<file path="src/rtl/alu_seq.sv">
// ----------------------------------------------------------------------------
// alu_seq
//   Multi-cycle shift/logic/arithmetic ALU with optional 6502-style decimal
//   (BCD) ADC/SBC. Operands are captured on a start strobe. The binary result
//   is formed in EXEC, and decimal ADC/SBC take one extra ADJUST cycle. The
//   result and the N/Z/C/V flags are registered and announced by a one-cycle
//   done pulse.
//
// Parameters
//   WIDTH       datapath width (multiple of 4 when DECIMAL_EN=1)
//   DECIMAL_EN  1 = BCD adjust available, 0 = decimal_mode ignored
//
// Ports
//   clk, rst                 clock, asynchronous active-high reset
//   start                    operation request, sampled only when idle
//   alu_op[3:0]              operation code
//   inputA, inputB           operands (accumulator side / memory side)
//   carry_in, overflow_in    current C and V flags
//   decimal_mode             current D flag
//   busy                     operation in flight
//   done                     one-cycle completion pulse
//   ALU_output               registered result
//   flag_n/z/c/v             registered flags
// ----------------------------------------------------------------------------
module alu_seq #(
   parameter int WIDTH      = 8,
   parameter bit DECIMAL_EN = 1'b1
) (
   input  logic             clk,
   input  logic             rst,
   input  logic             start,
   input  logic [3:0]       alu_op,
   input  logic [WIDTH-1:0] inputA,
   input  logic [WIDTH-1:0] inputB,
   input  logic             carry_in,
   input  logic             overflow_in,
   input  logic             decimal_mode,
   output logic             busy,
   output logic             done,
   output logic [WIDTH-1:0] ALU_output,
   output logic             flag_n,
   output logic             flag_z,
   output logic             flag_c,
   output logic             flag_v
);

   localparam int NIB = WIDTH / 4;

   localparam logic [3:0] OP_ASL  = 4'd0;
   localparam logic [3:0] OP_LSR  = 4'd1;
   localparam logic [3:0] OP_ROL  = 4'd2;
   localparam logic [3:0] OP_ROR  = 4'd3;
   localparam logic [3:0] OP_ADC  = 4'd4;
   localparam logic [3:0] OP_SBC  = 4'd5;
   localparam logic [3:0] OP_AND  = 4'd6;
   localparam logic [3:0] OP_ORA  = 4'd7;
   localparam logic [3:0] OP_EOR  = 4'd8;
   localparam logic [3:0] OP_INC  = 4'd9;
   localparam logic [3:0] OP_DEC  = 4'd10;
   localparam logic [3:0] OP_CMP  = 4'd11;
   localparam logic [3:0] OP_PASS = 4'd12;

   typedef enum logic [1:0] {S_IDLE, S_EXEC, S_ADJUST} state_t;

   state_t           state;
   logic [3:0]       op_p0;
   logic [WIDTH-1:0] a_p0;
   logic [WIDTH-1:0] b_p0;
   logic             ci_p0;
   logic             vi_p0;
   logic             d_p0;

   logic             accept;
   logic             go_adjust;
   logic [WIDTH-1:0] b_eff;
   logic             cin_eff;
   logic [WIDTH:0]   sum_w;
   logic [WIDTH-1:0] res_bin;
   logic             c_bin;
   logic             v_bin;
   logic [WIDTH:0]   dec_w;

   // Two's-complement overflow: operands agree in sign, result does not.
   function automatic logic add_ovf(input logic signed [WIDTH-1:0] x,
                                    input logic signed [WIDTH-1:0] y,
                                    input logic signed [WIDTH-1:0] r);
      return ((x < 0) == (y < 0)) && ((r < 0) != (x < 0));
   endfunction

   // Decimal add, nibble by nibble; the corrected nibble carry ripples upward.
   // Returns {carry, result}.
   function automatic logic [WIDTH:0] bcd_add(input logic [WIDTH-1:0] x,
                                              input logic [WIDTH-1:0] y,
                                              input logic             cin);
      logic [5:0]       s;
      logic             c;
      logic [WIDTH-1:0] r;
      c = cin;
      r = '0;
      for (int i = 0; i < NIB; i++) begin
         s = {2'b00, x[4*i +: 4]} + {2'b00, y[4*i +: 4]} + {5'b00000, c};
         if (s > 6'd9) s = s + 6'd6;
         c = (s > 6'd15);
         r[4*i +: 4] = s[3:0];
      end
      return {c, r};
   endfunction

   // Decimal subtract: a nibble that borrows is corrected by -6.
   // Returns {no_borrow, result}.
   function automatic logic [WIDTH:0] bcd_sub(input logic [WIDTH-1:0] x,
                                              input logic [WIDTH-1:0] y,
                                              input logic             cin);
      logic [5:0]       d;
      logic             bw;
      logic [WIDTH-1:0] r;
      bw = ~cin;
      r  = '0;
      for (int i = 0; i < NIB; i++) begin
         d = {2'b00, x[4*i +: 4]} - {2'b00, y[4*i +: 4]} - {5'b00000, bw};
         if (d[5]) begin
            d  = d - 6'd6;
            bw = 1'b1;
         end else begin
            bw = 1'b0;
         end
         r[4*i +: 4] = d[3:0];
      end
      return {~bw, r};
   endfunction

   // The done cycle still belongs to the finishing operation, so a start
   // coinciding with done is not taken.
   assign accept    = (state == S_IDLE) && start && !done;
   assign go_adjust = DECIMAL_EN && d_p0 && ((op_p0 == OP_ADC) || (op_p0 == OP_SBC));

   // ---- stage p0: operand capture ----
   always_ff @(posedge clk) begin
      if (accept) begin
         op_p0 <= alu_op;
         a_p0  <= inputA;
         b_p0  <= inputB;
         ci_p0 <= carry_in;
         vi_p0 <= overflow_in;
         d_p0  <= decimal_mode;
      end
   end

   // ---- stage p1: binary result (EXEC) and decimal correction (ADJUST) ----
   always_comb begin
      b_eff   = ((op_p0 == OP_SBC) || (op_p0 == OP_CMP)) ? ~b_p0 : b_p0;
      cin_eff = (op_p0 == OP_CMP) ? 1'b1 : ci_p0;
      sum_w   = {1'b0, a_p0} + {1'b0, b_eff} + (WIDTH+1)'(cin_eff);
      res_bin = '0;
      c_bin   = ci_p0;
      v_bin   = vi_p0;
      case (op_p0)
         OP_ASL:  begin res_bin = {a_p0[WIDTH-2:0], 1'b0};  c_bin = a_p0[WIDTH-1]; end
         OP_LSR:  begin res_bin = {1'b0, a_p0[WIDTH-1:1]};  c_bin = a_p0[0];       end
         OP_ROL:  begin res_bin = {a_p0[WIDTH-2:0], ci_p0}; c_bin = a_p0[WIDTH-1]; end
         OP_ROR:  begin res_bin = {ci_p0, a_p0[WIDTH-1:1]}; c_bin = a_p0[0];       end
         OP_ADC, OP_SBC: begin
            res_bin = sum_w[WIDTH-1:0];
            c_bin   = sum_w[WIDTH];
            v_bin   = add_ovf(a_p0, b_eff, sum_w[WIDTH-1:0]);
         end
         OP_AND:  res_bin = a_p0 & b_p0;
         OP_ORA:  res_bin = a_p0 | b_p0;
         OP_EOR:  res_bin = a_p0 ^ b_p0;
         OP_INC:  res_bin = a_p0 + WIDTH'(1);
         OP_DEC:  res_bin = a_p0 - WIDTH'(1);
         OP_CMP:  begin res_bin = sum_w[WIDTH-1:0]; c_bin = sum_w[WIDTH]; end
         OP_PASS: res_bin = b_p0;
         default: res_bin = '0;
      endcase
      dec_w = (op_p0 == OP_SBC) ? bcd_sub(a_p0, b_p0, ci_p0)
                                : bcd_add(a_p0, b_p0, ci_p0);
   end

   // ---- stage p2: control FSM and registered result/flags ----
   always_ff @(posedge clk or posedge rst) begin
      if (rst) begin
         state      <= S_IDLE;
         busy       <= 1'b0;
         done       <= 1'b0;
         ALU_output <= '0;
         flag_n     <= 1'b0;
         flag_z     <= 1'b0;
         flag_c     <= 1'b0;
         flag_v     <= 1'b0;
      end else begin
         done <= 1'b0;
         case (state)
            S_IDLE: begin
               if (accept) begin
                  state <= S_EXEC;
                  busy  <= 1'b1;
               end
            end
            S_EXEC: begin
               if (go_adjust) begin
                  state <= S_ADJUST;
               end else begin
                  ALU_output <= res_bin;
                  flag_n     <= res_bin[WIDTH-1];
                  flag_z     <= (res_bin == '0);
                  flag_c     <= c_bin;
                  flag_v     <= v_bin;
                  done       <= 1'b1;
                  busy       <= 1'b0;
                  state      <= S_IDLE;
               end
            end
            S_ADJUST: begin
               // V comes from the binary sum; N/Z/C from the adjusted value.
               ALU_output <= dec_w[WIDTH-1:0];
               flag_n     <= dec_w[WIDTH-1];
               flag_z     <= (dec_w[WIDTH-1:0] == '0);
               flag_c     <= dec_w[WIDTH];
               flag_v     <= v_bin;
               done       <= 1'b1;
               busy       <= 1'b0;
               state      <= S_IDLE;
            end
            default: state <= S_IDLE;
         endcase
      end
   end

endmodule

</file>
<file path="config.mk">
export PLATFORM = ihp-sg13g2
export DESIGN_NAME = alu_seq
export DESIGN_NICKNAME = d
export VERILOG_FILES = /design/src/rtl/alu_seq.sv
export SDC_FILE = /design/constraint.sdc
export NUM_CORES = 1
export LEC_CHECK = 0
export ABC_CLOCK_PERIOD_IN_PS = 3050
export BUFFER_PORTS_ARGS = -buffer_cell sg13g2_buf_2
export CAP_MARGIN = 0
export CORE_ASPECT_RATIO = 1.25
export CORE_MARGIN = 20
export CORE_UTILIZATION = 25
export DETAILED_ROUTE_END_ITERATION = 10
export GPL_ROUTABILITY_DRIVEN = 0
export PLACE_DENSITY = 0.44
export SLEW_MARGIN = 5
export SYNTH_ARGS = -nofsm -noshare
export SYNTH_HDL_FRONTEND = slang
export SYNTH_SLANG_ARGS = --single-unit
</file>
<file path="constraint.sdc">
create_clock -name clk -period 3.05 [get_ports clk]
set_clock_uncertainty 0.1 [all_clocks]
set_input_delay 0.61 -clock clk [delete_from_list [all_inputs] [get_ports clk]]
set_output_delay 0.61 -clock clk [all_outputs]
set_load 0.03 [all_outputs]
</file>
==> impl_metrics.ini, run 1 <==
[logic_synthesis]
synth_area_sq_um = 8530
synthCells = 711
ys.warnings.count = 1
ys_ff_latch = 38
yosysSeqAreaShare_pct = 21.8
syn_avg_cell_area_sq_um = 12.0
synth_cell_type_count = 39

[floorplanning]
pin_count = 40
nWellTaps = 0
die_y_um = 246
initial_core_util_pct = 25.9
core-area_sq_um = 33000
die_w_um = 205
die_area_sq_um = 50600
row_count = 53

[placement]
place_inst = 768
hpwl_um = 20800
pre_cts_ws_ps = 301
port_buffers = 39

[sta]
hold_violations = 0
worst_pin_slew_ps = 446
period_minus_slack_ps = 2670
rsz0062_at_grt = false
setup_viol = 0
slew_viol_final = 0
fanout_violations = 0
relSlewSlack_pct = 82.2
layout_setup_ws_ps = 377
tns_ps = 0
max_clock_freq_mhz = 374
finalCritPeriodShare_pct = 87.6

[critical_path]
path_class = flop to flop
critPathTopFamily = compound AO/OA/AOI/OAI gates
reg2reg_slack_ps = 380
crit_slowest_cell = a221oi_1
r2r_cells = 14
cp.arrival_ps = 2640
critical_path_depth = 14
cp_max_fo = 8
critPathMaxStageDelay_ps = 280
cp.required_ps = 3020
worstSetupEndpointType = flop
startpoint_type = flop
crit_chain = buf_2 > xor2_1 > nor3_2 > nand2_1 > a221oi_1 > buf_2 > o21ai_1 > a221oi_1 > xnor2_1 > a221oi_1 > nand4_1 > xor2_1 > and4_1 > a21o_1
cpMostUsedCell = a221oi_1
critPathBufInv = 2

[cts]
clkTransAtPathRegs_ps = 30
cts-root-buf = buf_8
cts_htree_levels = 3
cts_inserted_buffers = 9
cts_tree = built
insertion_delay_ps = 180
cts.sinks = 38
cts-resized-gates = 0
max-clock-path-buffers = 2

[worst_hold_path]
holdPathStages = 2
worstHoldPathType = flop to flop

[cells_and_area]
area_growth_pct = 7.15
drive_gt1_share_pct = 8.85
final_cells = 780
layout_common_cells = o21ai_1, nand2_1, nor2_1
final_net_count = 806
utilization_pct = 27.7
antenna_cells = 0
final_common_cell = o21ai_1

[drt]
vias_per_cell = 6.98
drt_pre_antenna_iters = 5
wire_per_inst_um = 32.6
routed_wl_um = 25500
drc = 0
num_vias = 5445
initialDrtViolationCount = 357
detail-route-antenna-nets = 0

[global_route]
grt_usage_pct = 6.72
grt.overflow.total = 0
antenna_found_initial = 0
grt_pass1_vias = 5348
grt_start_max_net_pins = 9
grt_pass1_wl_um = 38400

[run_status]
status = complete, no violations

[run]
cap_violations = 0
worst register-to-register path, stage by stage (launching register included):
cell and delay [ps]:
dfrbpq_1 240, buf_2 180, xor2_1 160, nor3_2 200, nand2_1 160, a221oi_1 170
buf_2 130, o21ai_1 70, a221oi_1 280, xnor2_1 130, a221oi_1 180, nand4_1 160
xor2_1 130, and4_1 180, a21o_1 100
synthesized netlist by cell type (all sizes together):
library cell,count,area (sq um)
nand3b,5,63.5
or3,4,50.8
buf,72,637
nand2,83,606
nand2b,17,160
and3,3,38.1
and2,15,136
o21ai,98,889
nor4,19,272
nand4,16,174
and4,6,87.1
xnor2,32,464
mux2,23,417
tiehi,1,7.26
dfrbpq,38,1860
nor2,73,537
a21oi,40,379
a221oi,27,392
nand3,19,172
nor2b,9,85.3
a22oi,24,260
inv,25,138
nor3,23,216
or4,5,72.6
a21o,16,203
or2,10,90.7
xor2,8,116
state kept, by name, indices dropped and copies added (netlist names):
signal / flops
ALU_output: 8
flag_v: 1
flag_z: 1
d_p0: 1
op_p0: 4
busy: 1
vi_p0: 1
state: 2
b_p0: 8
done: 1
a_p0: 8
flag_c: 1
ci_p0: 1
cell type report:
class / count / area [sq um]
clock inverter: 2 / 10.9
inverter: 25 / 138
timing repair buffer: 108 / 864
tie: 23 / 167
fill: 2409 / 23800
clock buffer: 9 / 212
multi-input combinational: 575 / 5880
sequential: 38 / 1860
repair_timing:
item                                    in CTS  in global routing
setup buffers                                0                  1
hold buffers                                 0                  0
endpoints found under the setup margin       0                  1
through the flow:
step	cell area, sq um	hold WS (ps)
after CTS	9130	182
after global routing	9140	210
final	9140	181
after floorplan	8690	159
after detailed placement	8910	175
after global placement	8910	172
worst paths after layout:
path	from	to
hold reg to reg	d_p0	state[1]
max in group asynchronous	rst	ALU_output[7]
setup / recovery	a_p0[0]	flag_z
min in group asynchronous	rst	busy
hold / removal	d_p0	state[1]
setup reg to reg	a_p0[0]	flag_z
cell families (layout without fill, tap and decap cells):
family / count (synthesis) / after routing / synth area share (%)
other cells: 1 / 23 / 0.0851
xor+xnor: 40 / 40 / 6.81
buf+inv: 97 / 144 / 9.09
compound gates: 205 / 205 / 24.9
simple gates: 307 / 307 / 32.4
mux: 23 / 23 / 4.89
flops: 38 / 38 / 21.8
per-layer routing:
metal   track usage, %  wire, um  part of all wire, %
Metal3            9.95     10800                   42
Metal2            17.2     13200                   52
Metal5               0         0                    0
Metal4           0.543      1520                  6.0
Power of run 1 is not shown: default switching activity piles up to over one toggle a cycle in this logic, so the estimate is an artifact.
==> inputs of run 2 (changes only) <==
--- a/config.mk
+++ b/config.mk
@@ -13,6 +13,7 @@
 export CORE_UTILIZATION = 25
 export DETAILED_ROUTE_END_ITERATION = 10
 export GPL_ROUTABILITY_DRIVEN = 0
+export GPL_TIMING_DRIVEN = 0
 export PLACE_DENSITY = 0.44
 export SLEW_MARGIN = 5
 export SYNTH_ARGS = -nofsm -noshare
==> run 2 against run 1 <==
Register-to-register slack got worse by 200 ps. Sequential share of layout area down 1.1 points. Highest routed layer is now Metal5. Critical path depth up 2. Global-route usage grew 0.66 points. Worst setup slack worse by 200 ps.
==> impl_metrics.ini, run 2 (synthesized netlist as in run 1, its figures left out) <==
[cts]
cts_inserted_buffers = 9
cts_htree_levels = 3
insertion_delay_ps = 180
clkTransAtPathRegs_ps = 30
cts.sinks = 38
cts-root-buf = buf_8
max-clock-path-buffers = 2
ctsHoldBuffers = 0
cts_tree = built

[sta]
fanout_violations = 0
rsz0062_at_grt = false
period_minus_slack_ps = 2880
layout_setup_ws_ps = 174
relSlewSlack_pct = 82.6
hold_violations = 0
max_clock_freq_mhz = 348
finalCritPeriodShare_pct = 94.3
worst_hold_slack_ps = 190
setup_viol = 0
slew_viol_final = 0
worst_pin_slew_ps = 437

[drt]
wire_per_inst_um = 33.5
drc = 0
route.metal3.wl_um = 12300
vias_per_cell = 6.78
initialDrtViolationCount = 411
wl_metal2_um = 14200
routed_wl_um = 28000
drt_pre_antenna_iters = 5
num_vias = 5678
wl_metal4_um = 1460
detail-route-antenna-nets = 0

[cells_and_area]
layout_common_cells = buf_1, o21ai_1, nand2_1
regArea_sq_um = 1860
final_net_count = 863
antenna_cells = 0
fillers = 2366
drive_gt1_share_pct = 10.5
area_growth_pct = 13.6
final_common_cell = buf_1
multi_input_area_sq_um = 5880
utilization_pct = 29.4
reg_top3 = ALU_output (8), a_p0 (8), b_p0 (8)

[critical_path]
crit_chain = buf_4 > xnor2_1 > buf_4 > buf_1 > nor2_1 > o21ai_1 > buf_2 > a221oi_1 > or4_1 > a221oi_1 > nand2b_1 > nand4_1 > nand4_1 > xor2_1 > and4_1 > a21o_1
critPathBufInv = 4
critical_path_depth = 16
r2r_cells = 16
cp.required_ps = 3010
crit_slowest_cell = or4_1
critPathMaxStageDelay_ps = 310
cp.arrival_ps = 2840
cp_max_fo = 8
startpoint_type = flop
critPathTopFamily = simple AND/OR/NAND/NOR gates
worstSetupEndpointType = flop
path_class = flop to flop

[placement]
hpwl_um = 22800
port_buffers = 39
pre_cts_ws_ps = -138

[run_status]
status = complete, no violations

[global_route]
grt_pass1_wl_um = 41500
grt_start_max_net_pins = 9
grt_usage_pct = 7.38
grt.overflow.total = 0
grt_pass1_vias = 5605
antenna_found_initial = 0

[run]
cap_violations = 0

[floorplanning]
nWellTaps = 0
die_area_sq_um = 50600
die_w_um = 205
pin_count = 40
initial_core_util_pct = 25.9
row_count = 53
core-area_sq_um = 33000
die_y_um = 246

[worst_hold_path]
worstHoldPathType = flop to flop
holdPathStages = 2
run 2: cell count changes in the layout (fill, tap and decap cells not counted):
| cell | before | now |
|---|---|---|
| buf_4 | 0 | 6 |
| inv_1 | 26 | 25 |
| buf_8 | 9 | 11 |
| inv_2 | 1 | 2 |
| buf_2 | 44 | 53 |
| buf_16 | 0 | 1 |
| buf_1 | 64 | 103 |
run 2: cell type report:
cell class	count	area share, %
Tie cell	23	1.72
Buffer	72	6.58
Timing Repair Buffer	93	7.96
Sequential cell	38	19.2
Clock inverter	2	0.112
Clock buffer	9	2.19
Inverter	25	1.44
Multi-Input combinational cell	575	60.8
run 2: worst register-to-register path: cells and delay by family, from the launching register on:
family / cells / stage delay [ps]
AOI/OAI and AO/OA: 4 / 580
buffers and inverters: 4 / 590
and+or+nand+nor: 6 / 1030
DFF: 1 / 170
xor gates and xnor gates: 2 / 280
run 2: per-layer routing:
metal	track usage, %	up-vias	share of wire (%)
Metal2	18.3	2725	51
Metal3	11.5	178	44
Metal5	0	-	0.25
Metal1	-	2769	-
Metal4	0.500	6	5.2
run 2: timing repair:
action / 4_1_cts / 5_1_grt
setup buffers: 1 / 5
endpoints found under the setup margin: 1 / 4
pin swaps: 1 / 4
resized for setup: 0 / 3
run 2: path summary, 6_finish.rpt:
path                            endpoint  slack, ps     from
hold / removal                  state[1]        190     d_p0
setup / recovery                  flag_z        170  b_p0[2]
setup reg to reg                  flag_z        170  b_p0[2]
hold reg to reg                 state[1]        190     d_p0
max in group asynchronous  ALU_output[3]       1750      rst
min in group asynchronous  ALU_output[5]        780      rst
run 2: per-stage QoR:
| stage | instances | TNS [ps] | area [sq um] |
|---|---|---|---|
| after floorplan | 733 | 0 | 8690 |
| after global routing | 837 | 0 | 9680 |
| final | 837 | 0 | 9680 |
| after detailed placement | 820 | -138 | 9390 |
| after global placement | 772 | -52.3 | 9040 |
| after CTS | 832 | 0 | 9620 |
Power of run 2 is left out for the same reason.
==> inputs of run 3 (changes only) <==
--- a/config.mk
+++ b/config.mk
@@ -8,13 +8,17 @@
 export ABC_CLOCK_PERIOD_IN_PS = 3050
 export BUFFER_PORTS_ARGS = -buffer_cell sg13g2_buf_2
 export CAP_MARGIN = 0
+export CELL_PAD_IN_SITES_DETAIL_PLACEMENT = 0
+export CELL_PAD_IN_SITES_GLOBAL_PLACEMENT = 1
 export CORE_ASPECT_RATIO = 1.25
 export CORE_MARGIN = 20
 export CORE_UTILIZATION = 25
+export CTS_CLUSTER_SIZE = 5
 export DETAILED_ROUTE_END_ITERATION = 10
 export GPL_ROUTABILITY_DRIVEN = 0
 export GPL_TIMING_DRIVEN = 0
-export PLACE_DENSITY = 0.44
+export PLACE_DENSITY = 0.53
+export RECOVER_POWER = 50
 export SLEW_MARGIN = 5
 export SYNTH_ARGS = -nofsm -noshare
 export SYNTH_HDL_FRONTEND = slang
==> run 3 against run 2 <==
Cell area decreased by 0.24%. Non-clock buffer count did not move. Critical path type unchanged. Register-to-register slack worse by 60 ps. Largest cell class unchanged. Global-route usage increased by 0.19 points.
==> impl_metrics.ini, run 3 (synthesized netlist as in run 1, its figures left out) <==
[run_status]
status = complete, no violations

[floorplanning]
die_area_sq_um = 50600
die_y_um = 246
initial_core_util_pct = 25.9
core-area_sq_um = 33000
nWellTaps = 0
pin_count = 40
row_count = 53
die_w_um = 205

[sta]
fanout_violations = 0
slew_viol_final = 0
layout_setup_ws_ps = 112
relSlewSlack_pct = 81.2
setup_viol = 0
worst_pin_slew_ps = 471
tns_ps = 0
worst_hold_slack_ps = 193
finalCritPeriodShare_pct = 96.3
rsz0062_at_grt = true
period_minus_slack_ps = 2940
max_clock_freq_mhz = 340
hold_violations = 0

[drt]
drt_pre_antenna_iters = 5
drc = 0
routed_wl_um = 28800
initialDrtViolationCount = 420
wire_per_inst_um = 34.4
detail-route-antenna-nets = 0
num_vias = 5694
vias_per_cell = 6.80

[cts]
ctsHoldBuffers = 0
cts_htree_levels = 3
cts_tree = built
clkTransAtPathRegs_ps = 40
insertion_delay_ps = 190
max-clock-path-buffers = 2
cts_inserted_buffers = 9
cts.sinks = 38
cts-root-buf = buf_8

[cells_and_area]
antenna_cells = 0
reg_top3 = ALU_output (8), a_p0 (8), b_p0 (8)
drive_gt1_share_pct = 8.72
final_common_cell = buf_1
final_cell_area_sq_um = 9660
fillers = 2391
final_net_count = 863
area_growth_pct = 13.3
multi_input_area_sq_um = 5890
layout_common_cells = buf_1, o21ai_1, nand2_1
regArea_sq_um = 1860

[global_route]
grt_start_max_net_pins = 9
grt.overflow.total = 0
antenna_found_initial = 0
grt_usage_pct = 7.58
grt_pass1_wl_um = 42200
grt_pass1_vias = 5519

[critical_path]
crit_slowest_cell = a221oi_1
cp_max_fo = 8
critPathBufInv = 3
path_class = flop to flop
worstSetupEndpointType = flop
crit_chain = buf_16 > buf_1 > nand2b_2 > a221oi_1 > nor3_1 > a221oi_1 > buf_2 > o21ai_1 > a221oi_1 > xnor2_1 > a221oi_1 > nand4_1 > xor2_1 > and4_1 > a21o_1
critPathTopFamily = compound AO/OA/AOI/OAI gates
cp.required_ps = 3020
cp.arrival_ps = 2910
cpMostUsedCell = a221oi_1
startpoint_type = flop
critPathMaxStageDelay_ps = 300

[worst_hold_path]
worstHoldPathType = flop to flop

[run]
cap_violations = 0

[placement]
port_buffers = 39
hpwl_um = 23700
pre_cts_ws_ps = -87.2
placement.cell_area_sq_um = 9390
run 3: changes by cell type in the layout (fill, tap and decap cells not counted):
cell / previous run / this run
inv_2: 2 / 1
nand2b_1: 16 / 15
inv_1: 25 / 26
nand2b_2: 1 / 2
buf_1: 103 / 118
buf_2: 53 / 38
run 3: per-stage QoR:
step                utilization [%]  cells
finish                         29.3    837
global route                   29.3    837
CTS                            29.2    832
detailed placement             28.5    820
global placement               27.4    772
floorplan                         -    733
run 3: per-layer routing:
metal   wire length [um]  share of wire (%)  GRT usage (%)
Metal2             14300                 50           18.4
Metal3             12800                 44           12.1
Metal4              1710                5.9          0.474
Metal5                22              0.076              0
run 3: final timing paths:
kind | startpoint | to | slack, ps | cells after the start
max in group asynchronous | rst | busy | 2010 | 3
min reg2reg | d_p0 | state[1] | 190 | 2
min in group asynchronous | rst | flag_z | 780 | 3
max | a_p0[0] | flag_z | 110 | 15
max reg2reg | a_p0[0] | flag_z | 110 | 15
min | d_p0 | state[1] | 190 | 2
run 3: worst min-delay path, cell delays in order, from the launching register on:
cell      delay [ps]
dfrbpq_1         190
nand2_1           40
nor2_1            30
run 3: final cells by class:
| type | instances | area share (%) |
|---|---|---|
| Buffer | 72 | 6.59 |
| Clock inverter | 2 | 0.113 |
| Sequential cell | 38 | 19.3 |
| Timing Repair Buffer | 93 | 7.70 |
| Clock buffer | 9 | 2.20 |
| Inverter | 25 | 1.43 |
| Tie cell | 23 | 1.73 |
| Multi-Input combinational cell | 575 | 61.0 |
run 3: repair_timing:
| item | in CTS | in global routing |
|---|---|---|
| endpoints found under the setup margin | 1 | 4 |
| pin swaps | 1 | 3 |
| resized for setup | 0 | 2 |
| setup buffers | 1 | 5 |
| gates cloned | 0 | 0 |
Power of run 3 is left out for the same reason.
